===== src/rtl/gray_seq_ctrl.sv =====
// gray_seq_ctrl: divided up/down binary sequencer presented on a Gray-coded output,
// with oneshot (done pulse) or wrap (wrap pulse) modes. Defining GRAY_PAUSE_EN adds a pause input.
module gray_seq_ctrl #(
  parameter int WIDTH = 4,
  parameter int DIV   = 1
) (
  input  logic             clk,
  input  logic             rst_n,
  input  logic             start,
  input  logic             stop,
`ifdef GRAY_PAUSE_EN
  input  logic             pause,
`endif
  input  logic             dir,
  input  logic             oneshot,
  input  logic [WIDTH-1:0] limit,
  output logic [WIDTH-1:0] gray,
  output logic             busy,
  output logic             done,
  output logic             wrap
);

  localparam int              DW       = (DIV > 1) ? $clog2(DIV) : 1;
  localparam logic [DW-1:0]   DIV_LAST = DW'(DIV - 1);
  localparam logic [DW-1:0]   DIV_ONE  = DW'(1);
  localparam logic [WIDTH-1:0] BIN_ONE = WIDTH'(1);

  typedef enum logic [1:0] {
    S_IDLE  = 2'd0,
    S_RUN   = 2'd1,
    S_PAUSE = 2'd2,
    S_DONE  = 2'd3
  } state_e;

  state_e           state_q, state_d;
  logic [WIDTH-1:0] bin_q, bin_d;
  logic [WIDTH-1:0] limit_q, limit_d;
  logic [DW-1:0]    div_q, div_d;
  logic             dir_q, dir_d;
  logic             oneshot_q, oneshot_d;
  logic             wrap_q, wrap_d;

  logic             pause_w;
  logic             tick;
  logic [WIDTH-1:0] terminal;
  logic [WIDTH-1:0] reload;

`ifdef GRAY_PAUSE_EN
  assign pause_w = pause;
`else
  assign pause_w = 1'b0;
`endif

  // Terminal and reload values swap roles with the captured direction.
  assign terminal = dir_q ? '0 : limit_q;
  assign reload   = dir_q ? limit_q : '0;
  assign tick     = (div_q == DIV_LAST);

  // NOTE: sequential state uses non-blocking assignments so every register
  // samples pre-edge values, independent of statement order.
  always_ff @(posedge clk) begin
    if (!rst_n) begin
      state_q   <= S_IDLE;
      bin_q     <= '0;
      limit_q   <= '0;
      div_q     <= '0;
      dir_q     <= 1'b0;
      oneshot_q <= 1'b0;
      wrap_q    <= 1'b0;
    end else begin
      state_q   <= state_d;
      bin_q     <= bin_d;
      limit_q   <= limit_d;
      div_q     <= div_d;
      dir_q     <= dir_d;
      oneshot_q <= oneshot_d;
      wrap_q    <= wrap_d;
    end
  end

  // NOTE: every signal gets a default before the case so no path leaves it
  // unassigned, which would otherwise infer a latch.
  always_comb begin
    state_d   = state_q;
    bin_d     = bin_q;
    limit_d   = limit_q;
    div_d     = div_q;
    dir_d     = dir_q;
    oneshot_d = oneshot_q;
    wrap_d    = 1'b0;

    unique case (state_q)
      S_IDLE: begin
        if (start && !stop) begin
          state_d   = S_RUN;
          bin_d     = dir ? limit : '0;
          div_d     = '0;
          dir_d     = dir;
          oneshot_d = oneshot;
          limit_d   = limit;
        end
      end
      S_RUN: begin
        if (stop) begin
          state_d = S_IDLE;
        end else if (pause_w) begin
          state_d = S_PAUSE;
        end else begin
          div_d = tick ? '0 : div_q + DIV_ONE;
          if (tick) begin
            if (bin_q != terminal) begin
              bin_d = dir_q ? bin_q - BIN_ONE : bin_q + BIN_ONE;
            end else if (oneshot_q) begin
              state_d = S_DONE;
            end else begin
              bin_d  = reload;
              wrap_d = 1'b1;
            end
          end
        end
      end
      S_PAUSE: begin
        if (stop) begin
          state_d = S_IDLE;
        end else if (!pause_w) begin
          state_d = S_RUN;
        end
      end
      S_DONE: begin
        state_d = S_IDLE;
      end
      default: begin
        state_d = S_IDLE;
      end
    endcase
  end

  always_comb begin
    gray = bin_q ^ (bin_q >> 1);
    busy = (state_q == S_RUN) || (state_q == S_PAUSE);
    done = (state_q == S_DONE);
    wrap = wrap_q;
  end

endmodule


===== config.mk =====
export PLATFORM = ihp-sg13g2
export DESIGN_NAME = gray_seq_ctrl
export DESIGN_NICKNAME = d
export VERILOG_FILES = /design/src/rtl/gray_seq_ctrl.sv
export SDC_FILE = /design/constraint.sdc
export NUM_CORES = 1
export LEC_CHECK = 0
export BUFFER_PORTS_ARGS = -buffer_cell sg13g2_buf_2
export CAP_MARGIN = 40
export CELL_PAD_IN_SITES_DETAIL_PLACEMENT = 2
export CELL_PAD_IN_SITES_GLOBAL_PLACEMENT = 2
export CORE_UTILIZATION = 37
export CTS_CLUSTER_DIAMETER = 30
export DETAILED_ROUTE_END_ITERATION = 7
export GPL_ROUTABILITY_DRIVEN = 0
export GPL_TIMING_DRIVEN = 0
export PLACE_DENSITY_LB_ADDON = 0.05
export SLEW_MARGIN = 20
export SYNTH_ARGS = -nofsm -noshare
export SYNTH_HDL_FRONTEND = slang
export SYNTH_SLANG_ARGS = --single-unit
export TNS_END_PERCENT = 100

===== constraint.sdc =====
create_clock -name clk -period 1.45 [get_ports clk]
set_input_delay 0.145 -clock clk [delete_from_list [all_inputs] [get_ports clk]]
set_output_delay 0.145 -clock clk [all_outputs]
set_load 0.01 [all_outputs]

==> impl_metrics.ini <==
[setup_path]
slowest_stage = nor4_1
slowest_delay_ns = 0.21
r2r_end = bin_q[2]
ff2ff_setup_slack_ns = 0.08
cp_data_arrival_time_ns = 1.42
crit_path_max_fanout = 8
worstPathCellList = buf_8, buf_2, nor2b_1, and3_2, nor4_1, nor3_2, buf_8, or4_1, o21ai_1
crit_type = flip-flop to flip-flop
crit_required_ns = 1.50
reg2regPathDepth = 9
timing.rr.start = bin_q[1]
end_kind = flip-flop
crit_top_cell = buf_8
startpoint_type = flip-flop

[min_path]
hold_depth = 2
holdCritPathClass = primary input to flip-flop
min_to = limit_q[3]
min-delay-start = rst_n

[clock_network]
cts_sinks = 13
path_clk_slew_ns = 0.05
cts_buffers = 3
clock_path_buffers = 2
htreeDepth = 1
cts.root.buffer_cell = buf_4
insertion_delay_ns = 0.18
hold_buffers = 0
cts_tree = done

[synthesis]
synthCells = 124
synth-seq-cells = 13
synth_top_area_frac = 0.338
ys_warn_count = 1
ys_types = 36
yosys_most_used_dff = dfrbpq_1
synth_area_um2 = 1890
ys_seq_area_frac = 0.338
synthTopCellsByArea = dfrbpq_1 34%, mux2_1 7.7%, and2_1 5.3%
avgSynthCellArea_um2 = 15.2
synth_top_area_cell = dfrbpq_1

[sta]
setup_viol = 0
rsz0062_at_grt = false
max_freq_ghz = 0.732
fin_tns_setup_ns = 0
timing.hold.ws_ns = 0.157
worst_slack_ns = 0.0845
hold_violations = 0
worst_pin_slew_ns = 0.248
drv_slew = 0
period_share = 0.942
fin_skew_ns = 0.00207
slew_headroom = 0.901
drv_fanout = 0
fin_crit_ns = 1.37

[outcome]
status = finished, final reports clean

[place]
dp_hpwl_mm = 3.35
dpl-instance-area_um2 = 2140
portBuffers = 15
dp.cells = 156
dp_slack_ns = -0.0725

[die]
dieArea_um2 = 11300
rows = 18
io-pin-count = 17
n_tap_cell = 0
core_um2 = 4830
die_w_um = 106
die_h_um = 106
start_util = 0.390

[power]
fin_total_pwr_mw = 0.962
max-vdd-ir-drop_mv = 2.65
p_per_area_nw_per_um2 = 431
leakagePower_nw = 167

[global_route]
grt_use_total = 0.0570
grt_max_degree = 9
grt_pass1_vias = 1061
grt_first_pass_wirelength_mm = 6.99
grt_overflow = 0
antenna_found_initial = 0

[routing]
via_per_inst = 5.90
drt_iter0_markers = 35
wl_per_cell_um = 26.5
drt_pre_antenna_iters = 4
via_count = 955
wl_metal3_mm = 1.83
drc = 0
ant_nets = 0
wl_mm = 4.29
metal4WireLength_um = 9
metal2_length_mm = 2.44

[cells_and_area]
fin_util = 0.462
nNetsFinal = 173
drive_gt1_frac = 0.216
area_growth_syn_to_layout_pct = 18.4
fin_cells = 162
fin_area_um2 = 2230
antenna_cells = 0
fill_cells = 341
multiInputGateArea_um2 = 1080
regArea_um2 = 637

[flow_run]
maxCapViolations = 0
==> cells in the mapped netlist (2+ instances only) <==
master	number
a21oi_1	7
xor2_1	5
nor2_1	6
nand2b_1	3
nor2b_1	6
nor3_1	7
mux2_1	8
nor4_2	2
or2_1	3
a221oi_1	3
and2_1	11
dfrbpq_1	13
xnor2_1	4
nand2_1	6
nor4_1	4
o21ai_1	7
buf_1	4
a22oi_1	2
inv_1	5
buf_8	2
==> logic make-up (layout without fill, tap and decap cells) <==
group	Yosys count	after routing	share of synthesized area
other cells	1	13	0.00385
compound gates	20	20	0.109
buf+inv	13	39	0.0837
simple gates	60	60	0.320
mux	8	8	0.0770
xor+xnor	9	9	0.0693
flops	13	13	0.338
==> layout by cell type, fill, tap and decap left out, drive strengths merged <==
master	synthesis	layout
mux2	8	8
or4	1	1
xnor2	4	4
buf	8	33
or2	4	4
tiehi	1	13
a21oi	7	7
nand4	1	1
nand3	1	1
nand2	6	6
nand2b	4	4
a21o	1	1
nand3b	1	1
nor4	6	6
or3	1	1
a221oi	3	3
and2	11	11
a22oi	2	2
xor2	5	5
nor2b	7	7
inv	5	6
and3	2	2
nor2	6	6
and4	1	1
dfrbpq	13	13
o21ai	7	7
nor3	8	8
==> flip-flops by register name, summed over array words and instances (netlist names) <==
signal     count
wrap           1
dir_q          1
state_q        2
oneshot_q      1
limit_q        4
bin_q          4
==> repair_timing <==
action | CTS | global route
pin swaps | 1 | 1
setup buffers | 2 | 0
endpoints found under the setup margin | 4 | 6
resized for setup | 0 | 4
cloned | 0 | 0
hold endpoints to repair | 0 | 0
==> critical path, delay by kind of cell (launching register included) <==
family | cells | cell delay, ns
and+or+nand+nor | 5 | 0.68
AOI/OAI and AO/OA | 1 | 0.09
buffers and inverters | 3 | 0.28
DFF | 1 | 0.19
==> per-layer routing <==
| metal | global-route usage | share of wire | up-vias |
|---|---|---|---|
| Metal1 | - | - | 506 |
| Metal5 | 0 | 0 | - |
| Metal4 | 0 | 0.0021 | 0 |
| Metal3 | 0.0824 | 0.43 | 4 |
| Metal2 | 0.155 | 0.57 | 445 |
==> report_power, final <==
part	switching (mW)	total [mW]	internal [mW]
clock network	0.0829	0.162	0.0786
logic	0.133	0.273	0.139
registers	0.0165	0.528	0.512
==> worst max-delay path by stage <==
stage	start	to	depth (start not counted)
2_1_floorplan	bin_q[3]	bin_q[2]	7
3_3_place_gp	bin_q[3]	bin_q[3]	7
3_5_place_dp	bin_q[1]	bin_q[1]	8
4_1_cts	bin_q[1]	bin_q[3]	8
5_1_grt	bin_q[0]	wrap	8
6_report	bin_q[1]	bin_q[2]	9
==> final cells by class <==
type                            count  area share
Clock buffer                        3      0.0195
Clock inverter                      1     0.00244
Tie cell                           13      0.0423
Timing Repair Buffer               22      0.0943
Multi-Input combinational cell     97       0.485
Inverter                            5      0.0122
Sequential cell                    13       0.285
Buffer                              8      0.0585
No activity file was read; power rests on OpenSTA's default activity.
